--- config.mk ---
export PLATFORM = ihp-sg13g2
export DESIGN_NAME = pipe_stage_reg
export DESIGN_NICKNAME = d
export VERILOG_FILES = /design/src/rtl/pipe_stage_reg.sv
export SDC_FILE = /design/constraint.sdc
export NUM_CORES = 1
export LEC_CHECK = 0
export BUFFER_PORTS_ARGS = -buffer_cell sg13g2_buf_4
export CAP_MARGIN = 20
export CORE_MARGIN = 22
export CORE_UTILIZATION = 47
export CTS_BUF_LIST = sg13g2_buf_8
export DETAILED_ROUTE_END_ITERATION = 16
export HOLD_SLACK_MARGIN = 0.03
export PLACE_DENSITY = 0.86
export RECOVER_POWER = 50
export SLEW_MARGIN = 20
export SYNTH_ARGS = -nofsm -noshare
export SYNTH_HDL_FRONTEND = slang
export SYNTH_SLANG_ARGS = --single-unit
export TNS_END_PERCENT = 5
--- constraint.sdc ---
create_clock -name clk -period 0.9 [get_ports clk]
set_input_delay 0.18 -clock clk [delete_from_list [all_inputs] [get_ports clk]]
set_output_delay 0.18 -clock clk [all_outputs]
set_load 0.1 [all_outputs]
--- src/rtl/pipe_stage_reg.sv ---
// Valid/ready pipeline register stage with synchronous flush.
// Define PIPE_SKID_EN to add a skid entry that registers in_ready and cuts the out_ready path.
module pipe_stage_reg #(
    parameter int                 DATA_W    = 96,
    parameter logic [DATA_W-1:0]  FLUSH_VAL = '0
) (
    input  logic              clk,
    input  logic              rst,
    input  logic              in_valid,
    output logic              in_ready,
    input  logic [DATA_W-1:0] in_data,
    output logic              out_valid,
    input  logic              out_ready,
    output logic [DATA_W-1:0] out_data,
    input  logic              flush
);

    logic accept;
    assign accept = in_valid && in_ready;

`ifdef PIPE_SKID_EN

    logic              skid_empty;
    logic [DATA_W-1:0] skid_data;

    // Ready comes straight from a flop, so out_ready never reaches in_ready combinationally.
    assign in_ready = skid_empty;

    // NOTE: sequential state uses non-blocking assignments only, so every flop samples pre-edge values.
    always_ff @(posedge clk or negedge rst) begin
        if (!rst) begin
            out_valid  <= 1'b0;
            out_data   <= '0;
            skid_empty <= 1'b1;
        end else if (flush) begin
            out_valid  <= 1'b0;
            out_data   <= FLUSH_VAL;
            skid_empty <= 1'b1;
        end else if (!skid_empty) begin
            // Skid full implies main is full and no accept is possible this cycle.
            if (out_ready) begin
                out_data   <= skid_data;
                skid_empty <= 1'b1;
            end
        end else if (accept) begin
            if (!out_valid || out_ready) begin
                out_valid <= 1'b1;
                out_data  <= in_data;
            end else begin
                skid_empty <= 1'b0;
            end
        end else if (out_ready) begin
            out_valid <= 1'b0;
        end
    end

    // NOTE: payload-only storage needs no reset; its validity is carried by skid_empty.
    always_ff @(posedge clk) begin
        if (!flush && skid_empty && accept && out_valid && !out_ready) begin
            skid_data <= in_data;
        end
    end

`else

    assign in_ready = !out_valid || out_ready;

    // NOTE: sequential state uses non-blocking assignments only, so every flop samples pre-edge values.
    always_ff @(posedge clk or negedge rst) begin
        if (!rst) begin
            out_valid <= 1'b0;
            out_data  <= '0;
        end else if (flush) begin
            out_valid <= 1'b0;
            out_data  <= FLUSH_VAL;
        end else if (accept) begin
            out_valid <= 1'b1;
            out_data  <= in_data;
        end else if (out_ready) begin
            out_valid <= 1'b0;
        end
    end

`endif

endmodule
* After elaboration in Yosys (flattened, before gate mapping)
Cells that the tools add are included.
Word-level totals: register bits after elaboration 97, bits of input ports 101, output and inout port bits 98, word-level logic and storage cells 12
Cells by class: multiplexer cells 5, reductions and logical operators 5
Operator list (number):
- $mux W96 | 2
- $mux W1 | 3
- $reduce_bool A3 Y1 | 1
- $reduce_bool A2 Y1 | 1
- $logic_and A1 B1 Y1 | 1
- $logic_not A1 Y1 | 1
- $logic_or A1 B1 Y1 | 1

* Logic depth before layout (Yosys ltp)
Gate-level depths: netlist (run 1).
depth in word-level cells 5, gate-level depth with buffers 6, gate-level depth less buffers 3

* Worst setup path after synthesis (run 1)
Ideal clock, no wire load.
path kind reg2reg, start register out_valid, end register out_data[48], library setup time 0.118 ns, arrival 1.444 ns, required time 0.782 ns, slack -0.662 ns, stages on the path, launching flop included 7, buffers on the path 3, clock period less this slack 1.562 ns, path through dfrbpq_1 nand2b_2 and2_1 buf_4 buf_16 buf_16 mux2_1
Between the ends: word-level cells in the longest chain between the ends 4
Ends and longest elaborated chain:
- start, declared | line 12 | output logic out_valid,
- start signal, assigned | line 71 | out_valid <= 1'b0;
- start signal, assigned | line 74 | out_valid <= 1'b0;
- start signal, assigned | line 77 | out_valid <= 1'b1;
- $logic_not A1 Y1 | line 66 | assign in_ready = !out_valid || out_ready;
- $logic_or A1 B1 Y1 | line 66
- via in_ready | line 10 | output logic in_ready,
- $logic_and A1 B1 Y1 | line 19 | assign accept = in_valid && in_ready;
- $reduce_bool A2 Y1 (no source line)
- end signal, assigned | line 78 | out_data <= in_data;
- end, declared | line 14 | output logic [DATA_W-1:0] out_data,
The timed path passes the listed nets, and every way through them passes these cells. A chain may end at the register's enable or synchronous reset.

* Worst setup path in the final report (run 1)
start register out_valid, end output in_ready
Between the ends: word-level cells in the longest chain between the ends 2
Ends and longest elaborated chain (line):
- $logic_not A1 Y1 | 66
- $logic_or A1 B1 Y1 | 66
- end, declared | 10
Every way passes these cells.

==> qor.csv, run 1 <==
stage,metric,value,unit
run_status,outcome,"finished, violations left",
run_status,violations,max-fanout violations,
setup_path,worst-setup-path-type,reg2out,
final_layout,drive_above_1_share,0.353,
routing,first_iter_violations,124,
cts,cts_buffers,17,
power_and_ir_drop,power.leakage,462,nW
synthesis,netlist_area,8780,sq um
setup_path,crit_path_end_kind,primary output,
setup_path,reg2reg_depth,6,
flow_run,cap_violations,0,
final_layout,area_delta_synth_final,42.1,%
place,gp_congestion,0.595,
timing,fin_worst_skew,2.71,ps
setup_path,reg2reg_setup_slack,20,ps
synthesis,yosysTopAreaCellShare,0.541,
routing,antenna_left,0,
setup_path,worst_ep_arrival_time,700,ps
power_and_ir_drop,power.density,893,nW/um^2
cts,cts.htree.levels,4,
timing,rsz0062_at_grt,true,
floorplanning,die_y,181,um
timing,slew_headroom,0.909,
final_layout,final_area,12500,sq um
global_routing,grt_max_degree,17,
routing,vias,3737,
setup_path,r2r_start,out_valid,
global_routing,grt_use_total,0.0867,
global_routing,antenna_found_initial,0,
setup_path,r2r-end,out_data[55],
timing,worst_pin_slew,228,ps
timing,finalSetupViolations,0,
synthesis,synth_top_cells_by_area,"dfrbpq_1 (54%), mux2_1 (20%), nor2b_1 (20%)",
routing,via_per_inst,5.32,
floorplanning,io_pins,199,
cts,insertion_delay,230,ps
synthesis,synth_top_area_cell,dfrbpq_1,
routing,drc,0,
floorplanning,die_area,32600,sq um
global_routing,grt-ovfl-total,0,
synthesis,synth-seq-area-share,0.541,
floorplanning,rows,35,
cts,cts-root-buf,buf_8,
synthesis,syn-num-nets,523,
final_layout,final_nets,790,
place,dpl_cell_area,12100,sq um
place,port_buffers,198,
min_path,hold_path.class,in2reg,
setup_path,startpoint_type,register,
timing,period_share,0.978,
synthesis,yosysUniqueCellTypes,12,
routing,dr.pass1.iters,4,
floorplanning,die_width,181,um
cts,clk_pin_slew,30,ps
synthesis,synth_cells,422,
timing,slew_violations,0,
floorplanning,coreArea,18000,sq um
cts,ctsLongestPathBuffers,2,
synthesis,synthFlopType,dfrbpq_1,
min_path,whs_path_depth,3,
timing,drv_fanout,1,
power_and_ir_drop,irDropWorstVdd,11.9,mV
floorplanning,tapCellCount,0,
synthesis,yosysWarningCount,1,
setup_path,path_max_fanout,2,
timing,timing.fmax,1140,MHz
synthesis,postSynthAreaPerCell,20.8,sq um
setup_path,crit_path_start,out_valid,
timing,tns,0,ps
final_layout,antennaDiodeCount,0,
synthesis,synth_commonest_cells,"nor2b_1 (192), dfrbpq_1 (97), mux2_1 (96)",
synthesis,ys_seq_elements,97,
global_routing,grt_first_pass_wirelength,31.7,mm
synthesis,synth_most_common_cell,nor2b_1,
routing,avgRoutedWirePerCell,29.8,um
timing,finalHoldViolCount,0,
setup_path,worstSetupEndpoint,in_ready,
cts,cts_tree,built,
global_routing,grt_pass1_vias,4179,
place,place_hpwl,17.6,mm
cts,cts-hold-fix-buffers,0,
floorplanning,start_util,0.487,
setup_path,worstPathRequired,720,ps
routing,routed_wl,21.0,mm
cts,clock-sinks,97,
timing,fin_crit,880,ps
==> layer usage <==
| metal | global-route usage | wire length (um) | vias to the layer above |
|---|---|---|---|
| Metal5 | 0 | 0 | - |
| Metal3 | 0.136 | 9160 | 26 |
| Metal1 | - | - | 1988 |
| Metal2 | 0.220 | 11700 | 1723 |
| Metal4 | 0 | 68 | 0 |
==> worst min path at each step <==
stage | startpoint | endpoint | slack [ps]
floorplan | rst | out_data[0] | 280
global placement | in_valid | out_valid | 350
detailed placement | in_valid | out_valid | 360
CTS | in_valid | out_valid | 110
global route | in_valid | out_valid | 120
finish | in_valid | out_valid | 130
==> logic make-up (layout without fill, tap and decap cells) <==
logic type,after synthesis,count (layout),synth area share
AO/OA/AOI/OAI,1,1,0.00103
AND/OR/NAND/NOR,194,194,0.201
multiplexers,96,96,0.198
buffers and inverters,34,314,0.0585
flip-flops,97,97,0.541
==> sequential cells by signal (all words and copies together), names as in the netlist <==
name       count
out_data      96
out_valid      1
==> cells in the final DEF (no fill, tap or decap), drive strengths merged <==
master,instances
dfrbpq,97
nand2b,1
and2,1
mux2,96
a21oi,1
buf,298
nor2b,192
inv,16
==> final cells by class <==
| type | instances | area (sq um) |
|---|---|---|
| flip-flops and latches | 97 | 4750 |
| repair buffers | 281 | 3720 |
| clock buffers | 17 | 401 |
| multi-input cells | 291 | 3520 |
| inverters | 1 | 5.44 |
| fillers | 830 | 5560 |
| clock inverters | 15 | 81.6 |
==> repair_timing <==
| item | 4_1_cts | 5_1_grt |
|---|---|---|
| setup buffers | 0 | 1 |
| resized for setup | 7 | 4 |
| setup endpoints to repair | 36 | 19 |
==> report_power, final <==
part	internal [W]	switching [W]	total, W
registers	0.00615	0.0000969	0.00625
clock network	0.00143	0.00110	0.00252
logic	0.000992	0.00137	0.00237
total	0.00857	0.00257	0.0111
==> worst max-delay path: stages (launching register included) <==
cell and delay, ps:
dfrbpq_2 190, nand2b_2 50, buf_1 110, buf_8 120
==> stage by stage <==
stage | worst slack, ps | total power (W) | hold slack (ps) | util | std cells
after floorplan | -422 | 0.00786 | 277 | - | 422
after global placement | -109 | 0.00865 | 355 | 0.669 | 665
after detailed placement | -306 | 0.00870 | 363 | 0.671 | 669
after CTS | 0.0608 | 0.0113 | 114 | 0.699 | 701
after global routing | -24.9 | 0.0115 | 118 | 0.692 | 702
final | 19.9 | 0.0111 | 131 | 0.692 | 702
No activity file was read; power rests on OpenSTA's default activity.
==> run 2, diff against run 1 <==
--- a/config.mk
+++ b/config.mk
@@ -14,6 +14,7 @@
 export HOLD_SLACK_MARGIN = 0.03
 export PLACE_DENSITY = 0.86
 export RECOVER_POWER = 50
+export REMOVE_ABC_BUFFERS = 1
 export SLEW_MARGIN = 20
 export SYNTH_ARGS = -nofsm -noshare
 export SYNTH_HDL_FRONTEND = slang
==> run 2 against run 1 <==
  * The flow still finishes with violations (max-fanout violations)
  * Fmax is essentially flat
  * Clock skew rose by 1.2 ps
  * Core utilization increased by 0.24 points
  * Sequential cell count unchanged
  * Wire length is 2.8% lower
  * Worst hold slack better by 2.5 ps
  * Clock power barely moved
  * Total power is essentially flat
  * Register-to-register slack about the same
  * Global-route usage shrank 0.32 points
==> qor.csv, run 2 (same netlist as run 1, synthesis figures left out) <==
stage,metric,value,unit,change
run_status,outcome,"finished, violations left",,unchanged
run_status,violations,max-fanout violations,,unchanged
timing,rsz0062_at_grt,true,,unchanged
floorplanning,die_area,32600,sq um,unchanged
final_layout,drive_above_1_share,0.365,,was 0.353
routing,antenna_left,0,,unchanged
place,gp_congestion,0.583,,was 0.595
timing,fin_crit,880,ps,about the same
final_layout,final_common_cell,nor2b_1,,unchanged
timing,fin_ws,20.1,ps,was 19.9 ps
floorplanning,start_util,0.487,,unchanged
power_and_ir_drop,irDropWorstVdd,6.70,mV,was 11.9 mV
floorplanning,rows,35,,unchanged
power_and_ir_drop,power.density,890,nW/um^2,was 893 nW/um^2
power_and_ir_drop,p_clk_frac,0.227,,about the same
final_layout,multi_input_area,3520,sq um,unchanged
power_and_ir_drop,power.leakage,462,nW,about the same
power_and_ir_drop,power.total,0.0111,W,about the same
final_layout,final_util,0.694,,was 0.692
cts,cts.htree.levels,4,,unchanged
place,port_buffers,198,,unchanged
cts,cts_tree,built,,unchanged
cts,ctsLongestPathBuffers,2,,unchanged
global_routing,antenna_found_initial,0,,unchanged
global_routing,grt_use_total,0.0835,,was 0.0867
cts,cts-hold-fix-buffers,0,,unchanged
routing,top_layer,Metal4,,unchanged
power_and_ir_drop,p_comb_frac,0.213,,was 0.212
timing,finalSetupViolations,0,,unchanged
setup_path,startpoint_type,register,,unchanged
timing,worst_pin_slew,233,ps,was 228 ps
final_layout,regMostFlops,out_data,,unchanged
timing,holdWs,134,ps,was 131 ps
setup_path,crit_chain,nand2b_2 -> and2_2 -> buf_8 -> buf_16 -> buf_8 -> mux2_1,,was nand2b_2 -> buf_1 -> buf_8
global_routing,grt_first_pass_wirelength,30.4,mm,was 31.7 mm
timing,fin_worst_skew,3.96,ps,was 2.71 ps
global_routing,grt_max_degree,17,,unchanged
timing,finalHoldViolCount,0,,unchanged
place,place_ws,-201,ps,was -306 ps
floorplanning,io_pins,199,,unchanged
routing,first_iter_violations,152,,was 124
final_layout,seq_area,4750,sq um,unchanged
timing,timing.fmax,1140,MHz,about the same
setup_path,crit_top_cell,buf_8,,
cts,insertion_delay,230,ps,about the same
setup_path,crit_path_end_kind,register,,was primary output
timing,drv_fanout,1,,unchanged
power_and_ir_drop,p_int,0.00858,W,was 0.00857 W
setup_path,worst_ep_arrival_time,990,ps,was 700 ps
power_and_ir_drop,p_switching,0.00256,W,was 0.00257 W
routing,avgRoutedWirePerCell,29.1,um,was 29.8 um
final_layout,largest_register_ffs,96,,unchanged
final_layout,layout.cells.most_common_list,"nor2b_1 (192), buf_4 (174), mux2_1 (96), dfrbpq_1 (96)",,"was nor2b_1 (192), buf_4 (175), mux2_1 (96), dfrbpq_1 (96), buf_1 (53)"
cts,cts_buffers,17,,unchanged
setup_path,max_stage_delay,190,ps,about the same
routing,routed_wl,20.4,mm,was 21.0 mm
final_layout,antennaDiodeCount,0,,unchanged
place,place_hpwl,16.8,mm,was 17.6 mm
final_layout,final_area,12500,sq um,about the same
setup_path,path_max_fanout,8,,was 2
power_and_ir_drop,switching_share,0.230,,about the same
final_layout,area_delta_synth_final,42.6,%,was 42.1%
min_path,hold_path.class,in2reg,,unchanged
floorplanning,tapCellCount,0,,unchanged
global_routing,grt_pass1_vias,4176,,was 4179
cts,clock-sinks,97,,unchanged
place,dpl_cell_area,12100,sq um,unchanged
setup_path,worst-setup-path-type,reg2reg,,was reg2out
cts,clk_pin_slew,30,ps,about the same
floorplanning,coreArea,18000,sq um,unchanged
final_layout,final_nets,787,,was 790
routing,metal4WireLength,63,um,was 68 um
setup_path,slowest_stage,dfrbpq_2,,unchanged
timing,slew_headroom,0.907,,was 0.909
timing,period_share,0.978,,about the same
final_layout,reg_top3,"out_data (96), out_valid (1)",,unchanged
routing,via_per_inst,5.23,,was 5.32
final_layout,nFillCells,824,,was 830
floorplanning,die_width,181,um,unchanged
global_routing,grt-ovfl-total,0,,unchanged
routing,vias,3655,,was 3737
routing,wl_metal2,11.3,mm,was 11.7 mm
setup_path,worstPathRequired,1010,ps,was 720 ps
floorplanning,die_y,181,um,unchanged
flow_run,cap_violations,0,,unchanged
routing,dr.pass1.iters,4,,unchanged
timing,slew_violations,0,,unchanged
power_and_ir_drop,pwr-share-seq,0.560,,was 0.561
cts,cts-root-buf,buf_8,,unchanged
routing,wl_metal3,9.03,mm,was 9.16 mm
routing,drc,0,,unchanged
[run 2: worst paths after layout]
path                               from           end  slack, ps  depth (start not counted)
setup / recovery              out_valid  out_data[53]         20                          6
hold / removal                 in_valid     out_valid        130                          3
setup reg to reg              out_valid  out_data[53]         20                          6
hold reg to reg            out_data[80]  out_data[80]        380                          2
max in group asynchronous           rst  out_data[64]         50                          3
min in group asynchronous           rst  out_data[83]        420                          2
[run 2: layout make-up]
cell class                      count  area share
Clock buffer                       17      0.0320
Timing Repair Buffer              278       0.300
Sequential cell                    97       0.380
Clock inverter                     15     0.00652
Inverter                            1    0.000435
Multi-Input combinational cell    291       0.281
[run 2: stage by stage]
step           cells  setup TNS, ps
2_1_floorplan    389        -175090
3_3_place_gp     662          -6680
4_1_cts          695          -12.4
6_report         699              0
3_5_place_dp     663         -10000
5_1_grt          699           -220
[run 2: worst max-delay path: cells and delay by family, from the launching register on]
kind	cells	cell delay, ps
simple gates	2	140
mux	1	160
flops	1	190
buf+inv	3	260
[run 2: what timing repair did]
| action | CTS | global route |
|---|---|---|
| setup endpoints to repair | 51 | 44 |
| setup buffers | 0 | 4 |
| pin swaps | 0 | 1 |
| gates resized for setup | 3 | 9 |
[run 2: power groups by stage]
stage / sequential, W / clock (W) / combinational (W)
after floorplan: 0.00718 / 0 / 0.000623
after global placement: 0.00630 / 0 / 0.00236
after detailed placement: 0.00630 / 0 / 0.00239
after CTS: 0.00625 / 0.00259 / 0.00240
after global routing: 0.00626 / 0.00273 / 0.00247
final: 0.00625 / 0.00253 / 0.00237
[run 2: metal layers]
layer,vias up,GRT usage
Metal2,1654,0.210
Metal1,1982,-
Metal4,0,0
Metal5,-,0
Metal3,19,0.133
==> run 3, diff against run 2 <==
--- a/config.mk
+++ b/config.mk
@@ -7,7 +7,6 @@
 export LEC_CHECK = 0
 export BUFFER_PORTS_ARGS = -buffer_cell sg13g2_buf_4
 export CAP_MARGIN = 20
-export CORE_MARGIN = 22
 export CORE_UTILIZATION = 47
 export CTS_BUF_LIST = sg13g2_buf_8
 export DETAILED_ROUTE_END_ITERATION = 16
==> run 3 against run 2 <==
  * The flow finishes with violations (max-fanout violations, negative setup slack)
  * Register-to-register slack worse by 30 ps
  * Non-clock buffer count is 1 higher
  * Die area is 9.7% lower
  * Sequential power hardly changed
  * Critical path depth stayed put
  * Clock power hardly changed
  * Wire length is 3.0% lower
  * Worst hold slack better by 63 ps
  * Clock skew is 3.9 ps higher
  * Final area is 3.7% higher
  * Total power is 1.1% higher
  * Critical endpoint is now out_data[3]
==> qor.csv, run 3 (same netlist as run 1, synthesis figures left out) <==
stage,metric,value,unit,change
floorplanning,die_width,172,um,was 181 um
routing,first_iter_violations,139,,was 152
final_layout,final_util,0.720,,was 0.694
run_status,violations,"max-fanout violations, negative setup slack",,was max-fanout violations
setup_path,crit_chain,nand2b_2 -> and2_2 -> buf_8 -> buf_16 -> buf_16 -> mux2_1,,was nand2b_2 -> and2_2 -> buf_8 -> buf_16 -> buf_8 -> mux2_1
final_layout,layout.cells.most_common_list,"buf_4 (199), nor2b_1 (192), mux2_1 (96), dfrbpq_1 (96), buf_8 (53)",,"was nor2b_1 (192), buf_4 (174), mux2_1 (96), dfrbpq_1 (96)"
run_status,outcome,"finished, violations left",,unchanged
place,port_buffers,198,,unchanged
setup_path,worst_ep_arrival_time,1020,ps,was 990 ps
routing,wl_metal3,8.17,mm,was 9.03 mm
flow_run,cap_violations,0,,unchanged
routing,top_layer,Metal4,,unchanged
floorplanning,start_util,0.487,,unchanged
global_routing,grt_first_pass_wirelength,29.5,mm,was 30.4 mm
final_layout,antennaDiodeCount,0,,unchanged
cts,insertion_delay,230,ps,about the same
cts,cts-root-buf,buf_8,,unchanged
final_layout,regMostFlops,out_data,,unchanged
timing,fin_worst_skew,7.88,ps,was 3.96 ps
setup_path,r2r-end,out_data[3],,was out_data[53]
cts,ctsLongestPathBuffers,2,,unchanged
cts,clk_pin_slew,30,ps,about the same
setup_path,path_max_fanout,8,,unchanged
routing,avgRoutedWirePerCell,28.2,um,was 29.1 um
final_layout,reg_top3,"out_data (96), out_valid (1)",,unchanged
final_layout,area_delta_synth_final,47.8,%,was 42.6%
final_layout,nFillCells,773,,was 824
place,place_hpwl,16.3,mm,was 16.8 mm
global_routing,grt_max_degree,17,,unchanged
min_path,whs_path_depth,4,,was 3
final_layout,final_common_cell,buf_4,,was nor2b_1
timing,slew_headroom,0.902,,was 0.907
place,place_ws,-376,ps,was -201 ps
cts,cts_tree,built,,unchanged
final_layout,final_nets,788,,was 787
min_path,hp-start,in_valid,,unchanged
min_path,worst_hold_path.endpoint,out_valid,,unchanged
routing,vias,3674,,was 3655
global_routing,antenna_found_initial,0,,unchanged
setup_path,crit_top_cell,buf_16,,was buf_8
setup_path,worstPathRequired,1000,ps,was 1010 ps
setup_path,crit_path_end_kind,register,,unchanged
min_path,hold_path.class,in2reg,,unchanged
floorplanning,io_pins,199,,unchanged
routing,antenna_left,0,,unchanged
routing,metal4WireLength,200,um,was 63 um
power_and_ir_drop,power.density,868,nW/um^2,was 890 nW/um^2
global_routing,grt_pass1_vias,4087,,was 4176
cts,cts_buffers,17,,unchanged
cts,clock-sinks,97,,unchanged
setup_path,reg2reg_depth,6,,unchanged
floorplanning,tapCellCount,0,,unchanged
routing,wl_metal2,11.4,mm,was 11.3 mm
timing,slew_violations,0,,unchanged
setup_path,reg2reg_setup_slack,-10,ps,was 20 ps
final_layout,final_cells,700,,was 699
timing,drv_fanout,1,,unchanged
routing,dr.pass1.iters,4,,unchanged
setup_path,max_stage_delay,190,ps,about the same
floorplanning,die_y,172,um,was 181 um
timing,period_share,1.02,,was 0.978
timing,rsz0062_at_grt,true,,unchanged
setup_path,startpoint_type,register,,unchanged
timing,holdWs,197,ps,was 134 ps
floorplanning,coreArea,18000,sq um,unchanged
final_layout,drive_above_1_share,0.377,,was 0.365
setup_path,worst-setup-path-type,reg2reg,,unchanged
timing,finalHoldViolCount,0,,unchanged
place,dp_cells,667,,was 663
setup_path,slowest_stage,dfrbpq_2,,unchanged
power_and_ir_drop,power.total,0.0113,W,was 0.0111 W
global_routing,grt_use_total,0.0898,,was 0.0835
routing,via_per_inst,5.25,,was 5.23
final_layout,largest_register_ffs,96,,unchanged
timing,finalSetupViolations,32,,was 0
routing,drc,0,,unchanged
routing,routed_wl,19.7,mm,was 20.4 mm
floorplanning,die_area,29500,sq um,was 32600 sq um
place,gp_congestion,0.578,,was 0.583
setup_path,r2r_start,out_valid,,unchanged
cts,cts.htree.levels,4,,unchanged
power_and_ir_drop,power.leakage,451,nW,was 462 nW
timing,timing.fmax,1090,MHz,was 1140 MHz
timing,worst_pin_slew,246,ps,was 233 ps
floorplanning,rows,35,,unchanged
power_and_ir_drop,irDropWorstVdd,8.00,mV,was 6.70 mV
timing,fin_crit,914,ps,was 880 ps
global_routing,grt-ovfl-total,0,,unchanged
timing,fin_ws,-14.3,ps,was 20.1 ps
[run 3: per-layer routing]
| metal | up-vias | track usage |
|---|---|---|
| Metal1 | 1992 | - |
| Metal4 | 0 | 0.000923 |
| Metal5 | - | 0 |
| Metal3 | 36 | 0.136 |
| Metal2 | 1646 | 0.233 |
[run 3: timing repair]
| action | 4_1_cts | 5_1_grt |
|---|---|---|
| endpoints found under the setup margin | 82 | 72 |
| setup buffers | 1 | 0 |
| endpoints found under the hold margin | 0 | 0 |
| resized for setup | 15 | 3 |
| hold buffers | 0 | 0 |
| pin swaps | 1 | 0 |
[run 3: how the worst max path moves through the flow]
stage | depth (start not counted) | to | slack [ps] | start
2_1_floorplan | 3 | out_data[0] | -1820 | out_valid
3_3_place_gp | 6 | out_data[24] | -160 | out_ready
3_5_place_dp | 7 | out_data[76] | -380 | out_ready
4_1_cts | 5 | out_data[74] | -30 | out_valid
5_1_grt | 5 | out_data[31] | -90 | out_valid
6_report | 6 | out_data[3] | -10 | out_valid
[run 3: cell type report]
class | count | area [sq um] | share of cell area
Inverter | 1 | 5.44 | 0.000419
Multi-Input combinational cell | 291 | 3520 | 0.271
Timing Repair Buffer | 279 | 4220 | 0.325
Clock inverter | 15 | 81.6 | 0.00629
Clock buffer | 17 | 401 | 0.0309
Sequential cell | 97 | 4750 | 0.366
[run 3: report_power, final]
group / internal (W) / switching (W)
combinational: 0.00111 / 0.00138
clock: 0.00143 / 0.00111
sequential: 0.00615 / 0.000102
[run 3: worst max-delay path, delay by kind of cell (launching register included)]
family,cells,cell delay (ps)
buffers and inverters,3,260
DFF,1,190
muxes,1,160
and+or+nand+nor,2,170
[run 3: per-stage QoR]
stage	TNS [ps]	cell area [sq um]
floorplan	-175090	8270
global placement	-10510	12400
detailed placement	-13850	12400
CTS	-521	13000
global route	-4440	13000
finish	-210	13000
